Note: the PDK is modified. The flow below ran on ASAP7 with modified .lib files, in which the cells' delays, pin capacitances and power were randomly rescaled. The results are therefore not those of the original ASAP7. The other PDK files (.lef, .gds, wire RC) are unchanged.

[config.mk]
export PLATFORM = asap7
export DESIGN_NAME = axi_rd_arbiter
export DESIGN_NICKNAME = d
export VERILOG_FILES = /design/src/rtl/axi_rd_arbiter.sv
export SDC_FILE = /design/constraint.sdc
export NUM_CORES = 1
export LEC_CHECK = 0
export BUFFER_PORTS_ARGS = -buffer_cell BUFx4_ASAP7_75t_R
export CAP_MARGIN = 15
export CORE_MARGIN = 1
export CORE_UTILIZATION = 23
export CORNER = WC
export DETAILED_ROUTE_END_ITERATION = 16
export PLACE_DENSITY = 0.56
export SLEW_MARGIN = 25
export SYNTH_ARGS = -nofsm -noshare
export SYNTH_HDL_FRONTEND = slang
export SYNTH_SLANG_ARGS = --single-unit
export WC_NLDM_LIB_FILES = /design/modified/asap7sc7p5t_AO_RVT_SS_nldm_211120.lib /design/modified/asap7sc7p5t_INVBUF_RVT_SS_nldm_220122.lib /design/modified/asap7sc7p5t_OA_RVT_SS_nldm_211120.lib /design/modified/asap7sc7p5t_SIMPLE_RVT_SS_nldm_211120.lib /design/modified/asap7sc7p5t_SEQ_RVT_SS_nldm_220123.lib
[constraint.sdc]
# times in ps, capacitances in fF
create_clock -name clk -period 402 [get_ports clk]
set_input_delay 40.2 -clock clk [delete_from_list [all_inputs] [get_ports clk]]
set_output_delay 40.2 -clock clk [all_outputs]
set_load 0.5 [all_outputs]
[src/rtl/axi_rd_arbiter.sv]
// rtl/axi_rd_arbiter.sv - round-robin share of one AXI read channel between icache and dcache
module axi_rd_arbiter #(
  parameter int          ADDR_W = 32,
  parameter int          DATA_W = 32,
  parameter logic [3:0]  ID_I   = 4'd0,
  parameter logic [3:0]  ID_D   = 4'd1
) (
  input  logic              clk,
  input  logic              rstn,
  input  logic              i_arvalid,
  input  logic [ADDR_W-1:0] i_araddr,
  input  logic [7:0]        i_arlen,
  output logic              i_arready,
  output logic              i_rvalid,
  output logic [DATA_W-1:0] i_rdata,
  output logic              i_rlast,
  input  logic              i_rready,
  input  logic              d_arvalid,
  input  logic [ADDR_W-1:0] d_araddr,
  input  logic [7:0]        d_arlen,
  output logic              d_arready,
  output logic              d_rvalid,
  output logic [DATA_W-1:0] d_rdata,
  output logic              d_rlast,
  input  logic              d_rready,
  output logic              m_arvalid,
  output logic [ADDR_W-1:0] m_araddr,
  output logic [7:0]        m_arlen,
  output logic [3:0]        m_arid,
  output logic [2:0]        m_arsize,
  output logic [1:0]        m_arburst,
  input  logic              m_arready,
  input  logic              m_rvalid,
  input  logic [DATA_W-1:0] m_rdata,
  input  logic              m_rlast,
  output logic              m_rready,
  output logic              len_err
);

  typedef enum logic [1:0] {S_IDLE, S_AR, S_RD} state_t;

  state_t            state_q, state_d;
  logic [ADDR_W-1:0] addr_q, addr_d;
  logic [7:0]        len_q, len_d;
  logic              owner_q, owner_d;         // 0 = icache, 1 = dcache
  logic              last_grant_q, last_grant_d;
  logic [7:0]        cnt_q, cnt_d;
  logic              len_err_q, len_err_d;
  logic              grant;

  assign m_arsize  = 3'b010;
  assign m_arburst = 2'b01;
  assign len_err   = len_err_q;

  always_comb begin
    state_d      = state_q;
    addr_d       = addr_q;
    len_d        = len_q;
    owner_d      = owner_q;
    last_grant_d = last_grant_q;
    cnt_d        = cnt_q;
    len_err_d    = 1'b0;
    grant        = 1'b0;
    m_arvalid    = 1'b0;
    m_araddr     = '0;
    m_arlen      = '0;
    m_arid       = '0;
    m_rready     = 1'b0;
    i_arready    = 1'b0;
    d_arready    = 1'b0;
    i_rvalid     = 1'b0;
    d_rvalid     = 1'b0;
    i_rlast      = 1'b0;
    d_rlast      = 1'b0;
    i_rdata      = m_rdata;
    d_rdata      = m_rdata;

    case (state_q)
      S_IDLE: begin
        if (i_arvalid || d_arvalid) begin
          grant        = (i_arvalid && d_arvalid) ? ~last_grant_q : d_arvalid;
          owner_d      = grant;
          last_grant_d = grant;
          addr_d       = grant ? d_araddr : i_araddr;
          len_d        = grant ? d_arlen : i_arlen;
          state_d      = S_AR;
        end
      end
      S_AR: begin
        m_arvalid = 1'b1;
        m_araddr  = addr_q;
        m_arlen   = len_q;
        m_arid    = owner_q ? ID_D : ID_I;
        if (m_arready) begin
          i_arready = ~owner_q;
          d_arready = owner_q;
          cnt_d     = '0;
          state_d   = S_RD;
        end
      end
      S_RD: begin
        m_rready = owner_q ? d_rready : i_rready;
        i_rvalid = ~owner_q & m_rvalid;
        d_rvalid = owner_q & m_rvalid;
        i_rlast  = ~owner_q & m_rlast;
        d_rlast  = owner_q & m_rlast;
        if (m_rvalid && m_rready) begin
          cnt_d = (cnt_q == 8'hFF) ? cnt_q : cnt_q + 8'd1;
          if (m_rlast) begin
            // beats seen including this one is cnt_q+1, expected is len_q+1
            len_err_d = (cnt_q != len_q);
            state_d   = S_IDLE;
          end
        end
      end
      default: state_d = S_IDLE;
    endcase
  end

  always_ff @(posedge clk) begin
    if (!rstn) begin
      state_q      <= S_IDLE;
      addr_q       <= '0;
      len_q        <= '0;
      owner_q      <= 1'b0;
      last_grant_q <= 1'b1;
      cnt_q        <= '0;
      len_err_q    <= 1'b0;
    end else begin
      state_q      <= state_d;
      addr_q       <= addr_d;
      len_q        <= len_d;
      owner_q      <= owner_d;
      last_grant_q <= last_grant_d;
      cnt_q        <= cnt_d;
      len_err_q    <= len_err_d;
    end
  end

endmodule

[asap7_excerpts/config.mk]
# Excerpt of asap7/config.mk
# A value set with ?= is a default, which the design's own settings replace.
export DONT_USE_CELLS          = *x1p*_ASAP7* *xp*_ASAP7*
export DONT_USE_CELLS          += SDF* ICG*
export MIN_ROUTING_LAYER       ?= M2
export MIN_CLK_ROUTING_LAYER   ?= M4
export MAX_ROUTING_LAYER       ?= M7
[asap7_excerpts/tech.lef]
# Excerpt of asap7/lef/asap7_tech_1x_201209.lef
LAYER M1
  TYPE ROUTING ;
  DIRECTION VERTICAL ;
  PITCH 0.036 ;
  WIDTH 0.018 ;
END M1
LAYER M2
  TYPE ROUTING ;
  DIRECTION HORIZONTAL ;
  WIDTH 0.018 ;
  PITCH 0.045 0.036 ;
END M2
LAYER M3
  TYPE ROUTING ;
  DIRECTION VERTICAL ;
  PITCH 0.036 ;
  WIDTH 0.018 ;
END M3
LAYER M4
  TYPE ROUTING ;
  DIRECTION HORIZONTAL ;
  PITCH 0.048 ;
  WIDTH 0.024 ;
END M4
LAYER M5
  TYPE ROUTING ;
  DIRECTION VERTICAL ;
  PITCH 0.048 ;
  WIDTH 0.024 ;
END M5
LAYER M6
  TYPE ROUTING ;
  DIRECTION HORIZONTAL ;
  PITCH 0.064 ;
  WIDTH 0.032 ;
END M6
LAYER M7
  TYPE ROUTING ;
  DIRECTION VERTICAL ;
  PITCH 0.064 ;
  WIDTH 0.032 ;
  TYPE ROUTING ;
  DIRECTION VERTICAL ;
END M7
# Excerpt of asap7/lef/asap7sc7p5t_28_R_1x_220121a.lef
SITE asap7sc7p5t
  CLASS CORE ;
  SIZE 0.054 BY 0.270 ;
END asap7sc7p5t
[asap7_excerpts/setRC.tcl]
# Excerpt of asap7/setRC.tcl
# Resistance in kohm and capacitance in fF, per um of wire. Final timing uses extracted values instead.
set_layer_rc -layer M2 -resistance 4.62311E-02 -capacitance 1.84542E-01
set_layer_rc -layer M3 -resistance 3.63251E-02 -capacitance 1.53955E-01
set_layer_rc -layer M4 -resistance 2.03083E-02 -capacitance 1.89434E-01
set_layer_rc -layer M5 -resistance 1.93005E-02 -capacitance 1.71593E-01
set_layer_rc -layer M6 -resistance 1.18619E-02 -capacitance 1.76146E-01
set_layer_rc -layer M7 -resistance 1.25311E-02 -capacitance 1.47030E-01
set_wire_rc -signal -resistance 3.23151E-02 -capacitance 1.73323E-01
set_wire_rc -clock -resistance 5.13971E-02 -capacitance 1.44549E-01
[asap7_excerpts/modified/cells.lib]
/* modified .lib: these are not the original PDK's values */
/* Excerpt of the modified library that the flow read. Cells: for some kinds of gate, the type with
   the most total area after synthesis of the first run. Some cells of the worst setup path after
   synthesis of the first run are included. Delay tables are given for some arcs of that path, cut
   to the rows and columns near its slews and loads. Of an arc's conditions, only those that set its
   delay on the path are kept. Further tables are examples, with their first few index points only.
   Units and nominal conditions, the same in each file, are given once. Everything else is left out.
   */
/* /design/modified/asap7sc7p5t_AO_RVT_SS_nldm_211120.lib (modified) */
library (asap7sc7p5t_AO_RVT_SS_nldm_211120) {
  delay_model : table_lookup;
  capacitive_load_unit (1,ff);
  leakage_power_unit : "1pW";
  time_unit : "1ps";
  voltage_unit : "1V";
  nom_voltage : 0.63;
  lu_table_template (delay_template_7x7_x1) {
    variable_1 : input_net_transition;
    variable_2 : total_output_net_capacitance;
  }
  cell (AO21x1_ASAP7_75t_R) {
    area : 0.08748;
    leakage_power () {
      value : 3637.9;
    }
    pin (Y) {
      direction : output;
      function : "(A1 * A2) + (B)";
    }
    pin (A1) {
      direction : input;
      capacitance : 0.473346;
      rise_capacitance : 0.473346;
      fall_capacitance : 0.466495;
    }
    pin (A2) {
      direction : input;
      capacitance : 0.485992;
      rise_capacitance : 0.485773;
      fall_capacitance : 0.485992;
    }
    pin (B) {
      direction : input;
      capacitance : 0.48681;
      rise_capacitance : 0.483314;
      fall_capacitance : 0.48681;
    }
  }
  cell (AO21x2_ASAP7_75t_R) {
    area : 0.10206;
    pin (Y) {
      direction : output;
      function : "(A1 * A2) + (B)";
      timing () {
        related_pin : "A2";
        timing_sense : positive_unate;
        timing_type : combinational;
        cell_rise (delay_template_7x7_x1) {
          index_1 ("5, 10, 20");
          index_2 ("1.44, 2.88");
          values ( \
            "27.5007, 32.9147", \
            "29.0106, 34.4641", \
            "32.0724, 37.4534" \
          );
        }
      }
    }
    pin (A1) {
      direction : input;
      capacitance : 0.473757;
      rise_capacitance : 0.473757;
      fall_capacitance : 0.467382;
    }
    pin (A2) {
      direction : input;
      capacitance : 0.487311;
      rise_capacitance : 0.487311;
      fall_capacitance : 0.487215;
    }
    pin (B) {
      direction : input;
      capacitance : 0.487865;
      rise_capacitance : 0.484411;
      fall_capacitance : 0.487865;
    }
  }
  cell (AO32x1_ASAP7_75t_R) {
    area : 0.11664;
    pin (Y) {
      direction : output;
      function : "(A1 * A2 * A3) + (B1 * B2)";
      timing () {
        related_pin : "A3";
        timing_sense : positive_unate;
        timing_type : combinational;
        when : "(A1 * A2 * B1 * !B2)";
        cell_rise (delay_template_7x7_x1) {
          index_1 ("20, 40");
          index_2 ("0.72, 1.44");
          values ( \
            "34.525, 40.075", \
            "38.0927, 43.6524" \
          );
        }
      }
    }
    pin (A1) {
      direction : input;
      capacitance : 0.42962;
      rise_capacitance : 0.426978;
      fall_capacitance : 0.42962;
    }
    pin (A2) {
      direction : input;
      capacitance : 0.352226;
      rise_capacitance : 0.352226;
      fall_capacitance : 0.349758;
    }
    pin (A3) {
      direction : input;
      capacitance : 0.396662;
      rise_capacitance : 0.396662;
      fall_capacitance : 0.393147;
    }
    pin (B1) {
      direction : input;
      capacitance : 0.382161;
      rise_capacitance : 0.382161;
      fall_capacitance : 0.381944;
    }
    pin (B2) {
      direction : input;
      capacitance : 0.343246;
      rise_capacitance : 0.343246;
      fall_capacitance : 0.339392;
    }
  }
}
/* /design/modified/asap7sc7p5t_INVBUF_RVT_SS_nldm_220122.lib (modified) */
library (asap7sc7p5t_INVBUF_RVT_SS_nldm_211120) {
  lu_table_template (delay_template_7x7_x1) {
    variable_1 : input_net_transition;
    variable_2 : total_output_net_capacitance;
  }
  power_lut_template (power_template_7x7_x1) {
    variable_1 : input_transition_time;
    variable_2 : total_output_net_capacitance;
  }
  cell (BUFx2_ASAP7_75t_R) {
    area : 0.0729;
    leakage_power () {
      value : 4733.61;
    }
    pin (Y) {
      direction : output;
      function : "A";
      timing () {
        related_pin : "A";
        timing_sense : positive_unate;
        timing_type : combinational;
        cell_rise (delay_template_7x7_x1) {
          index_1 ("5, 10");
          index_2 ("1.44, 2.88, 5.76");
          values ( \
            "29.2885, 35.6458, 47.2385", \
            "31.565, 37.9507, 49.4242" \
          );
        }
      }
      internal_power () {
        related_pin : "A";
        rise_power (power_template_7x7_x1) {
          index_1 ("5, 10");
          index_2 ("1.44, 2.88, 5.76");
          values ( \
            "0.150627, 0.157488, 0.162857", \
            "0.148545, 0.155176, 0.160602" \
          );
        }
      }
    }
    pin (A) {
      direction : input;
      capacitance : 0.62806;
      rise_capacitance : 0.62806;
      fall_capacitance : 0.627905;
    }
  }
  cell (INVx1_ASAP7_75t_R) {
    area : 0.04374;
    leakage_power () {
      value : 1357.74;
    }
    pin (Y) {
      direction : output;
      function : "!A";
      timing () {
        related_pin : "A";
        timing_sense : negative_unate;
        timing_type : combinational;
        cell_rise (delay_template_7x7_x1) {
          index_1 ("5, 10, 20");
          index_2 ("0.72, 1.44, 2.88");
          values ( \
            "11.029, 16.2319, 26.5054", \
            "12.9931, 18.2319, 28.5171", \
            "16.8831, 22.232, 32.5403" \
          );
        }
      }
    }
    pin (A) {
      direction : input;
      capacitance : 0.706095;
      rise_capacitance : 0.706095;
      fall_capacitance : 0.705297;
    }
  }
}
/* /design/modified/asap7sc7p5t_OA_RVT_SS_nldm_211120.lib (modified) */
library (asap7sc7p5t_OA_RVT_SS_nldm_211120) {
  lu_table_template (delay_template_7x7_x1) {
    variable_1 : input_net_transition;
    variable_2 : total_output_net_capacitance;
  }
  power_lut_template (power_template_7x7_x1) {
    variable_1 : input_transition_time;
    variable_2 : total_output_net_capacitance;
  }
  cell (OA211x2_ASAP7_75t_R) {
    area : 0.11664;
    leakage_power () {
      value : 4781.25;
    }
    pin (Y) {
      direction : output;
      function : "(A1 * B * C) + (A2 * B * C)";
      timing () {
        related_pin : "A1";
        timing_sense : positive_unate;
        timing_type : combinational;
        cell_rise (delay_template_7x7_x1) {
          index_1 ("5, 10, 20");
          index_2 ("1.44, 2.88, 5.76");
          values ( \
            "28.7538, 33.7124, 42.0127", \
            "29.8083, 34.7547, 43.0651", \
            "32.0589, 37.0198, 45.3156" \
          );
        }
      }
      internal_power () {
        related_pin : "C";
        when : "(!A1 * A2 * B)";
        rise_power (power_template_7x7_x1) {
          index_1 ("5, 10, 20");
          index_2 ("1.44, 2.88");
          values ( \
            "0.206212, 0.211616", \
            "0.205242, 0.210662", \
            "0.203535, 0.209385" \
          );
        }
      }
    }
    pin (A1) {
      direction : input;
      capacitance : 0.552072;
      rise_capacitance : 0.549066;
      fall_capacitance : 0.552072;
    }
    pin (A2) {
      direction : input;
      capacitance : 0.587312;
      rise_capacitance : 0.587312;
      fall_capacitance : 0.586763;
    }
    pin (B) {
      direction : input;
      capacitance : 0.445229;
      rise_capacitance : 0.445229;
      fall_capacitance : 0.439121;
    }
    pin (C) {
      direction : input;
      capacitance : 0.45769;
      rise_capacitance : 0.45769;
      fall_capacitance : 0.449288;
    }
  }
}
/* /design/modified/asap7sc7p5t_SIMPLE_RVT_SS_nldm_211120.lib (modified) */
library (asap7sc7p5t_SIMPLE_RVT_SS_nldm_211120) {
  lu_table_template (delay_template_7x7_x1) {
    variable_1 : input_net_transition;
    variable_2 : total_output_net_capacitance;
  }
  cell (AND2x2_ASAP7_75t_R) {
    area : 0.08748;
    leakage_power () {
      value : 4065.23;
    }
    pin (Y) {
      direction : output;
      function : "(A * B)";
      timing () {
        related_pin : "A";
        timing_sense : positive_unate;
        timing_type : combinational;
        cell_rise (delay_template_7x7_x1) {
          index_1 ("5, 10, 20");
          index_2 ("1.44, 2.88, 5.76");
          values ( \
            "22.0986, 26.5297, 34.334", \
            "23.2123, 27.6411, 35.4509", \
            "25.258, 29.6731, 37.4805" \
          );
        }
      }
    }
    pin (A) {
      direction : input;
      capacitance : 0.443021;
      rise_capacitance : 0.443021;
      fall_capacitance : 0.432782;
    }
    pin (B) {
      direction : input;
      capacitance : 0.485484;
      rise_capacitance : 0.484989;
      fall_capacitance : 0.485484;
    }
  }
  cell (NAND2x1_ASAP7_75t_R) {
    area : 0.08748;
    leakage_power () {
      value : 2100.99;
    }
    pin (Y) {
      direction : output;
      function : "(!A) + (!B)";
    }
    pin (A) {
      direction : input;
      capacitance : 1.13763;
      rise_capacitance : 1.13763;
      fall_capacitance : 1.09768;
    }
    pin (B) {
      direction : input;
      capacitance : 1.13707;
      rise_capacitance : 1.13695;
      fall_capacitance : 1.13707;
    }
  }
  cell (NAND3x1_ASAP7_75t_R) {
    area : 0.16038;
    pin (Y) {
      direction : output;
      function : "(!A) + (!B) + (!C)";
      timing () {
        related_pin : "C";
        timing_sense : negative_unate;
        timing_type : combinational;
        cell_rise (delay_template_7x7_x1) {
          index_1 ("10, 20, 40");
          index_2 ("0.72, 1.44, 2.88");
          values ( \
            "15.1834, 18.5016, 24.9983", \
            "17.484, 20.8772, 27.3054", \
            "22.5116, 25.9042, 32.4013" \
          );
        }
      }
    }
    pin (A) {
      direction : input;
      capacitance : 1.48252;
      rise_capacitance : 1.48117;
      fall_capacitance : 1.48252;
    }
    pin (B) {
      direction : input;
      capacitance : 1.44047;
      rise_capacitance : 1.44047;
      fall_capacitance : 1.38653;
    }
    pin (C) {
      direction : input;
      capacitance : 1.37671;
      rise_capacitance : 1.37671;
      fall_capacitance : 1.31221;
    }
  }
  cell (NOR2x1_ASAP7_75t_R) {
    area : 0.08748;
    leakage_power () {
      value : 3719.46;
    }
    pin (Y) {
      direction : output;
      function : "(!A * !B)";
      timing () {
        related_pin : "A";
        timing_sense : negative_unate;
        timing_type : combinational;
        cell_rise (delay_template_7x7_x1) {
          index_1 ("5, 10, 20");
          index_2 ("0.72, 1.44, 2.88");
          values ( \
            "10.0402, 13.3883, 20.0113", \
            "11.2153, 14.5882, 21.2385", \
            "13.2496, 16.6477, 23.3384" \
          );
        }
      }
    }
    pin (A) {
      direction : input;
      capacitance : 0.968411;
      rise_capacitance : 0.940485;
      fall_capacitance : 0.968411;
    }
    pin (B) {
      direction : input;
      capacitance : 0.984324;
      rise_capacitance : 0.984324;
      fall_capacitance : 0.982549;
    }
  }
  cell (OR4x1_ASAP7_75t_R) {
    area : 0.10206;
    pin (Y) {
      direction : output;
      function : "(A) + (B) + (C) + (D)";
      timing () {
        related_pin : "D";
        timing_sense : positive_unate;
        timing_type : combinational;
        cell_fall (delay_template_7x7_x1) {
          index_1 ("20, 40, 80");
          index_2 ("0.72, 1.44, 2.88");
          values ( \
            "47.1669, 52.1581, 60.1332", \
            "49.6845, 54.6815, 62.6504", \
            "54.0154, 59.076, 67.074" \
          );
        }
      }
    }
    pin (A) {
      direction : input;
      capacitance : 0.542908;
      rise_capacitance : 0.542908;
      fall_capacitance : 0.540147;
    }
    pin (B) {
      direction : input;
      capacitance : 0.499682;
      rise_capacitance : 0.493411;
      fall_capacitance : 0.499682;
    }
    pin (C) {
      direction : input;
      capacitance : 0.495736;
      rise_capacitance : 0.487988;
      fall_capacitance : 0.495736;
    }
    pin (D) {
      direction : input;
      capacitance : 0.514447;
      rise_capacitance : 0.504985;
      fall_capacitance : 0.514447;
    }
  }
  cell (OR5x1_ASAP7_75t_R) {
    area : 0.11664;
    leakage_power () {
      value : 2164.94;
    }
    pin (Y) {
      direction : output;
      function : "(A) + (B) + (C) + (D) + (E)";
      timing () {
        related_pin : "A";
        timing_sense : positive_unate;
        timing_type : combinational;
        cell_fall (delay_template_7x7_x1) {
          index_1 ("40, 80, 160");
          index_2 ("0.72, 1.44, 2.88");
          values ( \
            "51.3512, 56.9325, 65.7754", \
            "59.0484, 64.6471, 73.4903", \
            "70.1903, 75.8486, 84.9068" \
          );
        }
      }
    }
    pin (A) {
      direction : input;
      capacitance : 0.473397;
      rise_capacitance : 0.473397;
      fall_capacitance : 0.471356;
    }
    pin (B) {
      direction : input;
      capacitance : 0.426044;
      rise_capacitance : 0.419933;
      fall_capacitance : 0.426044;
    }
    pin (C) {
      direction : input;
      capacitance : 0.42453;
      rise_capacitance : 0.416574;
      fall_capacitance : 0.42453;
    }
    pin (D) {
      direction : input;
      capacitance : 0.425785;
      rise_capacitance : 0.416414;
      fall_capacitance : 0.425785;
    }
    pin (E) {
      direction : input;
      capacitance : 0.462237;
      rise_capacitance : 0.451897;
      fall_capacitance : 0.462237;
    }
  }
  cell (TIEHIx1_ASAP7_75t_R) {
    area : 0.04374;
    leakage_power () {
      value : 2.53917;
    }
    pin (H) {
      direction : output;
      function : "1";
    }
  }
  cell (XOR2x2_ASAP7_75t_R) {
    area : 0.16038;
    leakage_power () {
      value : 9018.79;
    }
    pin (Y) {
      direction : output;
      function : "(A * !B) + (!A * B)";
      timing () {
        related_pin : "A";
        timing_sense : positive_unate;
        timing_type : combinational;
        when : "!B";
        cell_rise (delay_template_7x7_x1) {
          index_1 ("5, 10, 20");
          index_2 ("1.44, 2.88");
          values ( \
            "26.8892, 31.8592", \
            "28.0748, 33.0342", \
            "30.1173, 35.0765" \
          );
        }
      }
    }
    pin (A) {
      direction : input;
      capacitance : 0.771002;
      rise_capacitance : 0.712991;
      fall_capacitance : 0.771002;
    }
    pin (B) {
      direction : input;
      capacitance : 0.820052;
      rise_capacitance : 0.820052;
      fall_capacitance : 0.812768;
    }
  }
}
/* /design/modified/asap7sc7p5t_SEQ_RVT_SS_nldm_220123.lib (modified) */
library (asap7sc7p5t_SEQ_RVT_SS_nldm_220123) {
  lu_table_template (delay_template_7x7) {
    variable_1 : input_net_transition;
    variable_2 : total_output_net_capacitance;
  }
  power_lut_template (passive_power_template_7x1) {
    variable_1 : input_transition_time;
  }
  cell (DFFHQNx1_ASAP7_75t_R) {
    area : 0.2916;
    leakage_power () {
      value : 4533.47;
    }
    pin (QN) {
      direction : output;
      function : "IQN";
      timing () {
        related_pin : "CLK";
        timing_sense : non_unate;
        timing_type : rising_edge;
        cell_fall (delay_template_7x7) {
          index_1 ("5, 10");
          index_2 ("2.88, 5.76");
          values ( \
            "102.976, 124.681", \
            "105.052, 126.763" \
          );
        }
      }
    }
    pin (CLK) {
      direction : input;
      capacitance : 0.442172;
      rise_capacitance : 0.442101;
      fall_capacitance : 0.442172;
      internal_power () {
        when : "(!D * !QN)";
        fall_power (passive_power_template_7x1) {
          index_1 ("5, 10, 20");
          values ( \
            "0.71757, 0.714226, 0.707712" \
          );
        }
      }
    }
    pin (D) {
      direction : input;
      capacitance : 0.519479;
      rise_capacitance : 0.519479;
      fall_capacitance : 0.51347;
    }
    ff (IQN,IQNN) {
      clocked_on : "CLK";
      next_state : "!D";
    }
  }
}
The following results are with the modified .lib, not the original.
== After elaboration in Yosys (flattened, before gate mapping) ==
Cells that the tools add are included.

* $add $sub $neg: 1
* Equality and inequality tests: 9
* Multiplexer cells: 27
* Bitwise operators: 6
* Reductions and logical operators: 9

{| class="wikitable"
|+ Operators with widths
! operator !! number
|-
| 32-bit two-way mux || 2
|-
| 8-bit two-way mux || 5
|-
| 8-bit case mux with 2 select lines || 1
|-
| 1-bit two-way mux || 14
|-
| 4-bit AND reduction || 3
|-
| 2-bit != test (second input constant) || 5
|-
| 8-bit by 1-bit adder with 8-bit output (second input constant) || 1
|-
| 8-bit == test (second input constant) || 1
|-
| 2-bit two-way mux || 4
|-
| 8-bit != test || 1
|-
| 2-bit case mux with 3 select lines || 1
|-
| 1-bit AND || 4
|-
| 2-bit by 1-bit == test with 1-bit output (second input constant) || 1
|-
| 2-bit == test (second input constant) || 1
|-
| 1-bit logical AND || 2
|-
| 2-bit zero test || 1
|-
| 1-bit NOT || 2
|-
| 2-bit AND reduction || 1
|-
| 2-bit nonzero test || 1
|-
| 1-bit logical OR || 1
|}

* Register bits: 53
* Bits of input ports: 121
* Output and inout port bits: 122
* Word-level logic and storage cells: 59

== Logic depth before layout (Yosys ltp) ==
Gate-level depths: netlist of the first run.

* Depth after elaboration: 4
* Mapped depth: 6
* Mapped depth without buffers: 6

== Least setup slack after synthesis of the first run ==
No wires, ideal clock.

* Kind: flip-flop to flip-flop
* Start point: register cnt_q[0]
* End point: register cnt_q[1]
* Setup time: 31.9 ps
* Arrival: 326.4 ps
* Data required time: 370.1 ps
* Setup slack: 43.7 ps
* Cell stages (with the launch flop): 6
* Period minus slack after synthesis: 358.3 ps
* Path through: DFFHQNx1 -> OR5x1 -> OR4x1 -> NAND3x1 -> AO32x1 -> AO21x2

* Longest elaborated chain between the ends: 4
* Elaborated cells on any way between the ends: 7
* Those cells by class: add/sub (1); eq/ne (2); mux (3); reduce/logical (1)

{| class="wikitable"
|+ Ends and longest elaborated chain
! element !! line !! RTL
|-
| from (decl) || 47 || <nowiki>logic [7:0] cnt_q, cnt_d;</nowiki>
|-
| from (signal assigned) || 135 || <nowiki>cnt_q <= cnt_d;</nowiki>
|-
| 8-bit by 1-bit adder with 8-bit output || 108 || <nowiki>cnt_d = (cnt_q == 8'hFF) ? cnt_q : cnt_q + 8'd1;</nowiki>
|-
| 8-bit two-way mux || 108 ||
|-
| 8-bit two-way mux || 107 || <nowiki>if (m_rvalid && m_rready) begin</nowiki>
|-
| 8-bit case mux with 2 select lines || 78 || <nowiki>case (state_q)</nowiki>
|}

Several ways; a longest one is shown, not always the timed one. The select of a mux whose other input is x is not followed.
A chain may end at the register's enable or synchronous reset.

== Worst setup path after layout of the first run ==
* Start point: register state_q[1]
* End point: output m_araddr[31]

* Longest elaborated chain between the ends: 2

{| class="wikitable"
|+ Ends and longest elaborated chain
! element !! line !! RTL
|-
| from (decl) || 42 || <nowiki>state_t state_q, state_d;</nowiki>
|-
| from (signal assigned) || 130 || <nowiki>state_q <= state_d;</nowiki>
|-
| 2-bit by 1-bit == test with 1-bit output || 78 ||
|-
| 32-bit two-way mux || 78 ||
|-
| to (decl) || 27 || <nowiki>output logic [ADDR_W-1:0] m_araddr,</nowiki>
|}

No other way between the ends.

== Use of the excerpt's cells after synthesis of the first run ==
{| class="wikitable"
|+ Instances and area
! cell type !! number !! area of all instances (um^2)
|-
| DFFHQNx1 || 53 || 15.455
|-
| BUFx2 || 99 || 7.217
|-
| OA211x2 || 42 || 4.899
|-
| AND2x2 || 50 || 4.374
|-
| AO21x1 || 46 || 4.024
|-
| NAND2x1 || 42 || 3.674
|-
| NOR2x1 || 42 || 3.674
|-
| XOR2x2 || 8 || 1.283
|-
| INVx1 || 17 || 0.744
|-
| AO32x1 || 6 || 0.700
|-
| AO21x2 || 5 || 0.510
|-
| OR5x1 || 2 || 0.233
|-
| OR4x1 || 2 || 0.204
|-
| NAND3x1 || 1 || 0.160
|-
| TIEHIx1 || 1 || 0.044
|-
| other types (11) || 28 || 2.726
|-
| total || 444 || 49.922
|}

== Worst setup path after synthesis of the first run, arc by arc ==
No wires, ideal clock.

* Kind: flip-flop to flip-flop
* Clock arrival at the launching flip-flop: 0.0 ps

{| class="wikitable"
|+ Arc by arc
! cell type !! pins !! transitions !! input transition (ps) !! output load (fF) !! arc delay (ps) !! output arrival (ps)
|-
| DFFHQNx1 || CLK->QN || rise->fall || 0.0 || 3.83 || 108.1 || 108.1
|-
| OR5x1 || A->Y || fall->fall || 72.7 || 2.58 || 70.3 || 178.3
|-
| OR4x1 || D->Y || fall->fall || 36.6 || 1.84 || 56.5 || 234.8
|-
| NAND3x1 || C->Y || fall->rise || 27.5 || 2.47 || 27.4 || 262.2
|-
| AO32x1 || A3->Y || rise->rise || 37.7 || 0.49 || 35.9 || 298.1
|-
| AO21x2 || A2->Y || rise->rise || 19.1 || 0.52 || 28.4 || 326.4
|}

* Arrival: 326.4 ps
* Data required time: 370.1 ps
* Setup slack: 43.7 ps

The following results are with the modified .lib, not the original.
==> metrics.md, run 1 <==
| Metric | Value |
|---|---|
| Status | `complete, but fails checks` |
| Failing checks | `negative setup slack` |
| CP Launch Type | `flop` |
| Die footprint | `280 sq um` |
| # rows | `54` |
| Critical path's top delay family | `flip-flops` |
| CP Class | `flop to primary output` |
| Die X | `16.7 um` |
| Mapped Area | `49.9 sq um` |
| Via count | `4230` |
| Fmax | `2.17 GHz` |
| Post-synthesis adder-cell area fraction | `0%` |
| Crit path buf inv count | `2` |
| Num CTS Buffers | `5` |
| Clock H-tree levels | `2` |
| Arrival time at the worst endpoint | `421 ps` |
| Gpl congestion | `0.527` |
| Crit path time final | `461 ps` |
| CP Max Fanout | `15` |
| Yosys top cell by area | `DFFHQNx1` |
| Layout area overhead | `41.4%` |
| Xor/xnor share of the synthesized area | `2.57%` |
| Post-synthesis compound-gate area fraction | `21.6%` |
| Clock skew | `8.35 ps` |
| Largest net degree at the start of global routing | `45` |
| Fin crit share | `115%` |
| Filler cells | `1004` |
| Unrepaired setup endpoints after global routing | `true` |
| Fin Setup TNS | `-2355 ps` |
| Critical path, cell by cell | `NAND2x2 -> BUFx16f -> NOR2x1 -> BUFx4` |
| Core box area | `214 sq um` |
| Main combinational cell family by area after synthesis | `simple AND/OR/NAND/NOR gates` |
| Number of synthesized register bits | `53` |
| # port buffers | `138` |
| Max transition margin | `48.2%` |
| Die H | `16.7 um` |
| DR WL M3 | `665 um` |
| I/O pins | `243` |
| DRC | `0` |
| Post-synth cell types | `26` |
| Max incr delay on CP | `132 ps` |
| Starting DRC count in detailed routing | `40` |
| M4 Wirelength | `129 um` |
| Syn_area_per_cell | `0.112 sq um` |
| Hold Violations, Final | `0` |
| Fin nets | `695` |
| Clk root buf | `BUFx4` |
| TritonCTS clock tree | `done` |
| DRT Pass-1 Iters | `3` |
| Simple-Gate Fraction of Synth Area | `28.6%` |
| Reg-to-reg slack, setup | `-9 ps` |
| Total gr overflow | `0` |
| Crit. End Element | `primary output` |
| Slowest CP cell | `DFFHQNx1` |
| Share of cells above drive strength 1 | `60.3%` |
| Cell area power density | `6670 mW/mm^2` |
| Placed cell count | `610` |
| Routed WL | `1390 um` |
| Post-Place Setup Slack | `36.0 ps` |
| Max Slew Vio Count | `0` |
| Sequential cell area fraction in the yosys report | `31.0%` |
| Antenna cells | `0` |
| CTS Sinks | `53` |
| Worst slew pin tran | `166 ps` |
| Worst hold path type | `primary input to flop` |
| M2 WL | `471 um` |
| Initial Util | `23.3%` |
| Vias in the first global route | `4251` |
| Worst path required time | `362 ps` |
| Gate Count Post-Synth | `444` |
| First-pass GRT wire length | `2030 um` |
| Final setup vio count | `67` |
| Count of non-filler cells in the finished layout | `683` |
| GRT Overall Usage | `5.66%` |
| Antenna Violating Nets Remaining | `0` |
| MaxCap Viol Count | `0` |
| Worst VDD drop | `1.57 mV` |
| Pleak | `2310 nW` |
| Synth warn | `1` |
| WL per Instance | `2.04 um` |
| Final setup margin | `-59.4 ps` |
| CTS max path bufs | `2` |
| Vias/cell | `6.19` |
| Top area cells in the synthesized netlist | `DFFHQNx1 31%, BUFx2 14%, OA211x2 9.8%` |
| Yosys top cell area share | `31.0%` |
| HPWL Detailed | `997 um` |
| Final hold slack | `6.41 ps` |
| Worst-Skew Late Latency | `111 ps` |
| Worst-path clk slew | `54 ps` |
## timing repair
| item | CTS | global route |
|---|---|---|
| hold buffers | 31 | 12 |
| setup endpoints to repair | 49 | 79 |
| gates resized for setup | 40 | 23 |
| pin swaps | 3 | 3 |
| setup buffers | 3 | 9 |
| gates cloned | 2 | 8 |
| endpoints found under the hold margin | 31 | 12 |
## per-layer routing
layer	share of wire, %	vias up	track usage (%)
M1	-	1661	-
M2	34	2106	10.2
M3	48	253	11.5
M4	9.3	192	2.68
M5	8.8	18	3.20
M6	0.22	0	0.157
M7	0	-	0
## state kept, by name, indices dropped and copies added, names as in the netlist
name,flops
addr_q,32
cnt_q,8
len_q,8
state_q,2
last_grant_q,1
len_err,1
owner_q,1
## worst reg2reg max path: stages (launching register included)
cell and delay [ps]:
DFFHQNx1 114, BUFx3 49, AND2x2 28, OAI21x1 49
BUFx6f 63, BUFx16f 43, NAND2x1 13, OA211x2 30
## stage by stage
stage,cell area (sq um),utilization [%],power [mW]
floorplan,50.2,-,0.344
global placement,61.8,28.9,0.378
detailed placement,61.8,28.9,0.379
CTS,66.5,31.1,0.449
global route,70.6,33.0,0.485
finish,70.6,33.0,0.471
## path summary, 6_finish.rpt
check                            startpoint                        end  cells past startpoint
hold reg to reg   last_grant_q$_SDFFE_PN1P_  last_grant_q$_SDFFE_PN1P_                      2
setup / recovery    state_q[1]$_SDFFE_PN0P_               m_araddr[31]                      4
setup reg to reg    state_q[0]$_SDFFE_PN0P_    addr_q[27]$_SDFFE_PN0P_                      7
hold / removal                    d_arvalid  last_grant_q$_SDFFE_PN1P_                      4
## power breakdown
part           internal [mW]  total, mW  switching, mW  leakage, nW
clock                 0.0223     0.0635         0.0411         25.5
sequential             0.225      0.240         0.0143          213
combinational          0.107      0.167         0.0578         2070
total                  0.355      0.471          0.113         2310
## area by class of cell
class,count,area [sq um],area share (%)
Multi-Input combinational cell,272,27.0,38.2
Timing Repair Buffer,216,23.1,32.7
Tie cell,8,0.350,0.496
Clock inverter,3,0.190,0.269
Tap cell,108,3.15,4.46
Sequential cell,53,15.5,21.9
Inverter,18,0.860,1.22
Clock buffer,5,0.510,0.723
## cell usage after synthesis, drive strengths merged
master  instances
BUF            99
DFFHQN         53
AO21           51
AND2           50
NAND2          42
NOR2           42
OA211          42
INV            18
AND3           11
XOR2            8
AO32            6
AND4            3
AND5            3
OA21            3
OAI21           3
OR2             2
OR4             2
OR5             2
NAND3           1
OR3             1
TIEHI           1
TIELO           1
## cell families after synthesis
group                  Yosys count
flip-flops                      53
other                            2
buffers and inverters          117
AO/OA/AOI/OAI                  105
AND/OR/NAND/NOR                159
XOR/XNOR                         8
## layout by cell type (no fill, tap or decap), types with 2 or more instances in the layout
cell	Yosys	layout
AND3x1	10	9
XOR2x2	8	8
NOR2x2	0	3
NOR2x1	42	39
INVx2	1	3
BUFx6f	0	15
AO32x1	6	6
INVx1	17	16
BUFx2	99	52
AO21x2	5	6
AND5x1	3	3
BUFx10	0	2
TIELOx1	1	6
OAI21x1	3	3
AND4x2	3	3
OR4x1	2	2
BUFx16f	0	4
BUFx4f	0	7
TIEHIx1	1	2
OR5x1	2	2
AND2x2	50	47
BUFx3	0	6
OA211x2	42	42
NAND2x2	0	2
AND2x4	0	3
BUFx4	0	130
NAND2x1	42	40
OA21x2	3	3
DFFHQNx1	53	53
BUFx12f	0	3
AO21x1	46	45
(Power assumes the default switching activity.)
==> run 2, diff against run 1 <==
--- a/config.mk
+++ b/config.mk
@@ -11,7 +11,7 @@
 export CORE_UTILIZATION = 23
 export CORNER = WC
 export DETAILED_ROUTE_END_ITERATION = 16
-export PLACE_DENSITY = 0.56
+export PLACE_DENSITY_LB_ADDON = 0.15
 export SLEW_MARGIN = 25
 export SYNTH_ARGS = -nofsm -noshare
 export SYNTH_HDL_FRONTEND = slang
The following results are with the modified .lib, not the original.
==> metrics.md, run 2 (same netlist as run 1, synthesis figures left out) <==
| Metric | Value |
|---|---|
| Crit. End Element | `primary output` |
| Final hold slack | `10.1 ps (+3.65 ps)` |
| Worst VDD drop | `1.44 mV (-8.5%)` |
| Fin crit share | `114% (-1.1 points)` |
| Starting DRC count in detailed routing | `98 (+150%)` |
| Arrival time at the worst endpoint | `417 ps (-4 ps)` |
| Die footprint | `280 sq um (unchanged)` |
| MaxCap Viol Count | `0 (unchanged)` |
| Unrepaired setup endpoints after global routing | `true` |
| TritonCTS clock tree | `done` |
| CTS max path bufs | `2 (unchanged)` |
| Antenna cells | `0 (unchanged)` |
| Sequential share of power | `52.5% (+1.5 points)` |
| Vias/cell | `5.95 (-3.9%)` |
| Max transition margin | `46.0% (-2.2 points)` |
| Logic pwr share | `31.0% (-4.5 points)` |
| Largest regs | `addr_q x32, cnt_q x8, len_q x8` |
| Num CTS Buffers | `5 (unchanged)` |
| WL per Instance | `1.90 um (-6.7%)` |
| Internal power | `0.348 mW (-2.0%)` |
| CP Max Fanout | `10 (-5)` |
| Fin nets | `685 (-1.4%)` |
| Critical path's top delay family | `flip-flops` |
| Clk root buf | `BUFx4` |
| Worst hold path type | `primary input to flop` |
| Layout area overhead | `35.4%` |
| Final setup vio count | `49 (-27%)` |
| Worst slew pin tran | `173 ps (+6.96 ps)` |
| GRT Overall Usage | `5.56% (-0.094 points)` |
| Hold Violations, Final | `0 (unchanged)` |
| Via count | `4004 (-5.3%)` |
| Core box area | `214 sq um (unchanged)` |
| Most frequent cells in the layout | `134 x BUFx4, 57 x BUFx2, 53 x DFFHQNx1, 47 x AND2x2, 46 x AO21x1` |
| # port buffers | `138 (unchanged)` |
| Vias in the first global route | `3941 (-7.3%)` |
| CP Launch Type | `flop` |
| Cell area power density | `6750 mW/mm^2 (+1.2%)` |
| DRC | `0 (unchanged)` |
| Sw Pwr | `0.106 mW (-6.4%)` |
| Critical path, cell by cell | `NAND2x2 -> BUFx6f -> NOR2x1 -> BUFx4` |
| Crit path buf inv count | `2 (unchanged)` |
| Max Slew Vio Count | `0 (unchanged)` |
| Worst-path clk slew | `53 ps (about the same)` |
| Sw Ratio | `23.2% (-0.83 points)` |
| Slowest CP cell | `DFFHQNx1` |
| Routed WL | `1280 um (-8.1%)` |
| Clock power frac | `16.5% (+3.0 points)` |
| Most common cell after layout, fill and taps aside | `BUFx4` |
| Total gr overflow | `0 (unchanged)` |
| Max incr delay on CP | `131 ps (about the same)` |
| Largest Register | `addr_q` |
| Failing checks | `negative setup slack` |
| Worst path required time | `362 ps (about the same)` |
| Worst-Skew Late Latency | `108 ps (-2 ps)` |
| Status | `complete, but fails checks` |
| # rows | `54 (unchanged)` |
| First-pass GRT wire length | `1970 um (-3.0%)` |
| I/O pins | `243 (unchanged)` |
| Filler cells | `1030 (+2.6%)` |
| Max reg flops | `32 (unchanged)` |
| M4 Wirelength | `111 um (-14%)` |
| Antenna Violating Nets Remaining | `0 (unchanged)` |
| Clock H-tree levels | `2 (unchanged)` |
| Die H | `16.7 um (unchanged)` |
| Tot Pwr | `0.456 mW (-3.1%)` |
| CP Class | `flop to primary output` |
| Fmax | `2.19 GHz (+0.96%)` |
| Crit path time final | `457 ps (-4.40 ps)` |
| HPWL Detailed | `938 um (-6.0%)` |
| Die X | `16.7 um (unchanged)` |
| Final setup margin | `-55.0 ps (+4.40 ps)` |
| Share of cells above drive strength 1 | `59.3% (-1.1 points)` |
| Clock skew | `6.63 ps (-1.72 ps)` |
| Pleak | `2140 nW (-7.6%)` |
| CTS Sinks | `53 (unchanged)` |
| Post-layout util | `31.6% (-1.4 points)` |
| DRT Pass-1 Iters | `4 (+1)` |
| Gpl congestion | `0.534 (+1.2%)` |
| M2 WL | `515 um (+9.3%)` |
| DR WL M3 | `557 um (-16%)` |
| Initial Util | `23.3% (unchanged)` |
| Largest net degree at the start of global routing | `51 (+13%)` |
## run 2: changes by cell type in the layout (fill, tap and decap cells not counted), sizes merged
cell	previous run	this run
BUF	221	213
INV	21	19
## run 2: metrics by stage
stage | setup TNS [ps] | instances | setup slack [ps] | cell area (sq um)
final | -2186 | 673 | -55.0 | 67.6
after global routing | -3135 | 673 | -76.6 | 67.6
after CTS | -2605 | 669 | -63.2 | 67.0
after detailed placement | 0 | 611 | 23.0 | 61.6
after global placement | 0 | 611 | 30.0 | 61.6
after floorplan | 0 | 450 | 43.7 | 50.2
## run 2: layout make-up
| type | instances | area [sq um] | area share, % |
|---|---|---|---|
| inverters | 18 | 0.816 | 1.21 |
| clock buffers | 7 | 0.860 | 1.27 |
| flip-flops and latches | 53 | 15.5 | 22.9 |
| tie cells | 8 | 0.350 | 0.518 |
| repair buffers | 206 | 20.0 | 29.6 |
| clock inverters | 1 | 0.0583 | 0.0863 |
| multi-input cells | 272 | 26.9 | 39.8 |
| well taps | 108 | 3.15 | 4.66 |
## run 2: worst paths after layout
kind                                         startpoint                   endpoint  slack (ps)  cells after the start
worst min register to register  addr_q[31]$_SDFFE_PN0P_    addr_q[31]$_SDFFE_PN0P_         120                      2
worst max register to register  state_q[1]$_SDFFE_PN0P_      cnt_q[4]$_SDFFE_PN0P_          11                      6
worst min-delay path                          d_arvalid  last_grant_q$_SDFFE_PN1P_          10                      3
worst max-delay path            state_q[1]$_SDFFE_PN0P_                 m_arlen[7]         -55                      4
## run 2: worst reg2reg max path, stage by stage, from the launching register on
cell and delay [ps]:
DFFHQNx1 131, INVx1 44, AND3x2 46, BUFx3 40, AND3x4 40, AND5x1 49, AO21x2 23
## run 2: timing repair
action	CTS	global route
pin swaps	4	1
resized for setup	27	10
setup buffers	5	1
hold endpoints to repair	41	4
hold buffers	43	4
endpoints found under the setup margin	49	50
cloned	2	0
## run 2: metal layers
layer | track usage [%] | share of wire (%)
M5 | 2.65 | 7.3
M2 | 11.9 | 40
M7 | 0 | 0
M6 | 0.0897 | 0.078
M3 | 10.1 | 44
M4 | 2.73 | 8.7
## run 2: power by group through the flow
stage	Combinational [mW]	Clock (mW)	Sequential [mW]
after floorplan	0.0983	0	0.246
after global placement	0.129	0	0.248
after detailed placement	0.129	0	0.248
after CTS	0.142	0.0784	0.240
after global routing	0.149	0.0819	0.241
final	0.141	0.0753	0.240
==> run 3, diff against run 2 <==
==> constraint.sdc (replaced) <==
# times in ps, capacitances in fF
create_clock -name clk -period 540 [get_ports clk]
set_input_delay 54 -clock clk [delete_from_list [all_inputs] [get_ports clk]]
set_output_delay 54 -clock clk [all_outputs]
set_load 0.5 [all_outputs]
The following results are with the modified .lib, not the original.
==> metrics.md, run 3 (same netlist as run 1, synthesis figures left out) <==
| Metric | Value |
|---|---|
| Antenna Violating Nets Remaining | `0 (unchanged)` |
| CTS Sinks | `53 (unchanged)` |
| Fin nets | `629 (-8.2%)` |
| Gpl congestion | `0.522 (-2.1%)` |
| Arrival time at the worst endpoint | `463 ps (+46 ps)` |
| Initial Util | `23.3% (unchanged)` |
| DRC | `0 (unchanged)` |
| Largest Register | `addr_q` |
| CP Max Fanout | `13 (+3)` |
| Clk root buf | `BUFx4` |
| Fin crit share | `95.7%` |
| # rows | `54 (unchanged)` |
| Total gr overflow | `0 (unchanged)` |
| Crit. End Element | `primary output` |
| # port buffers | `138 (unchanged)` |
| Count of non-filler cells in the finished layout | `617 (-8.3%)` |
| Reg-to-reg slack, setup | `116 ps (+106 ps)` |
| Worst VDD drop | `1.38 mV (-4.1%)` |
| Fmax | `1.94 GHz` |
| Starting DRC count in detailed routing | `105 (+7.1%)` |
| Antenna cells | `0 (unchanged)` |
| Routed WL | `1240 um (-3.4%)` |
| HPWL Detailed | `950 um (+1.4%)` |
| Placed cell count | `606 (-0.82%)` |
| Unrepaired setup endpoints after global routing | `true` |
| Die footprint | `280 sq um (unchanged)` |
| Hold Violations, Final | `0 (unchanged)` |
| Final hold slack | `9.91 ps (-0.149 ps)` |
| Worst path required time | `486 ps (+124 ps)` |
| CP Class | `flop to primary output` |
| Worst-path clk slew | `53 ps (about the same)` |
| First-pass GRT wire length | `1920 um (-2.8%)` |
| Max reg flops | `32 (unchanged)` |
| Worst hold path type | `primary input to flop` |
| DRT Pass-1 Iters | `3 (-1)` |
| Num CTS Buffers | `5 (unchanged)` |
| Vias/cell | `6.23 (+4.6%)` |
| Via count | `3841 (-4.1%)` |
| CTS max path bufs | `2 (unchanged)` |
| Vias in the first global route | `3888 (-1.3%)` |
| Largest net degree at the start of global routing | `60 (+18%)` |
| Max Slew Vio Count | `0 (unchanged)` |
| Clock H-tree levels | `2 (unchanged)` |
| Die H | `16.7 um (unchanged)` |
| TritonCTS clock tree | `done` |
| CP Launch Type | `flop` |
| Max transition margin | `37.9% (-8.1 points)` |
| Crit path time final | `517 ps` |
| Most common cell after layout, fill and taps aside | `BUFx4` |
| GRT Overall Usage | `5.39% (-0.17 points)` |
| Most frequent cells in the layout | `143 x BUFx4, 53 x DFFHQNx1, 50 x AND2x2, 46 x AO21x1` |
| Die X | `16.7 um (unchanged)` |
| Core box area | `214 sq um (unchanged)` |
| Pleak | `1910 nW (-11%)` |
| I/O pins | `243 (unchanged)` |
| Final setup vio count | `0 (-100%)` |
| Status | `complete, no violations` |
| Layout area overhead | `25.1%` |
| Cell area power density | `5190 mW/mm^2 (-23%)` |
| Clock skew | `8.08 ps (+1.45 ps)` |
| Share of cells above drive strength 1 | `53.8% (-5.5 points)` |
| MaxCap Viol Count | `0 (unchanged)` |
| WL per Instance | `2.00 um (+5.4%)` |
| Largest regs | `addr_q x32, cnt_q x8, len_q x8` |
| Worst-Skew Late Latency | `108 ps (about the same)` |
| Worst slew pin tran | `199 ps (+25.8 ps)` |
run 3: worst paths after layout:
path	from	endpoint	cells after the start
worst max-delay path	state_q[0]$_SDFFE_PN0P_	m_araddr[21]	5
worst min-delay path	m_rvalid	state_q[1]$_SDFFE_PN0P_	4
worst max register to register	state_q[1]$_SDFFE_PN0P_	addr_q[7]$_SDFFE_PN0P_	6
worst min register to register	addr_q[4]$_SDFFE_PN0P_	addr_q[4]$_SDFFE_PN0P_	2
run 3: timing repair:
| action | 4_1_cts | 5_1_grt |
|---|---|---|
| cloned | 0 | 0 |
| gates resized for setup | 1 | 0 |
| setup endpoints to repair | 35 | 25 |
| hold buffers | 2 | 0 |
| endpoints found under the hold margin | 3 | 0 |
| setup buffers | 0 | 1 |
run 3: final cells by class:
cell class	count	area, sq um
Sequential cell	53	15.5
Timing Repair Buffer	150	15.5
Tie cell	8	0.350
Inverter	18	0.802
Tap cell	108	3.15
Multi-Input combinational cell	272	26.4
Clock buffer	8	0.729
Fill cell	1020	152
run 3: per-layer routing:
metal	vias up	track usage (%)	part of all wire [%]	wire, um
M2	1916	11.4	40	490
M5	14	2.49	7.5	93
M3	213	9.69	42	521
M7	-	0	0	0
M1	1529	-	-	-
M6	0	0.0897	0.081	1
M4	169	3.06	10	129
run 3: power by group:
part	switching [mW]	internal, mW	total, mW	leakage, nW
registers	0.0103	0.168	0.178	213
logic	0.0361	0.0601	0.0978	1660
clock network	0.0289	0.0191	0.0480	27.8
run 3: critical path: stages (launching register included):
cell and delay [ps]:
DFFHQNx1 118, INVx1 44, NAND2x2 53, BUFx6f 67
NOR2x1 17, BUFx4 48
run 3: through the flow:
stage / setup slack (ps) / power (mW) / utilization (%) / cell area (sq um) / TNS, ps
floorplan: 182 / 0.257 / - / 50.2 / 0
detailed placement: 104 / 0.283 / 28.7 / 61.4 / 0
CTS: 11.7 / 0.327 / 29.1 / 62.4 / 0
global route: -4.11 / 0.335 / 29.2 / 62.4 / -35.5
global placement: 108 / 0.282 / 28.6 / 61.2 / 0
finish: 23.4 / 0.324 / 29.2 / 62.4 / 0
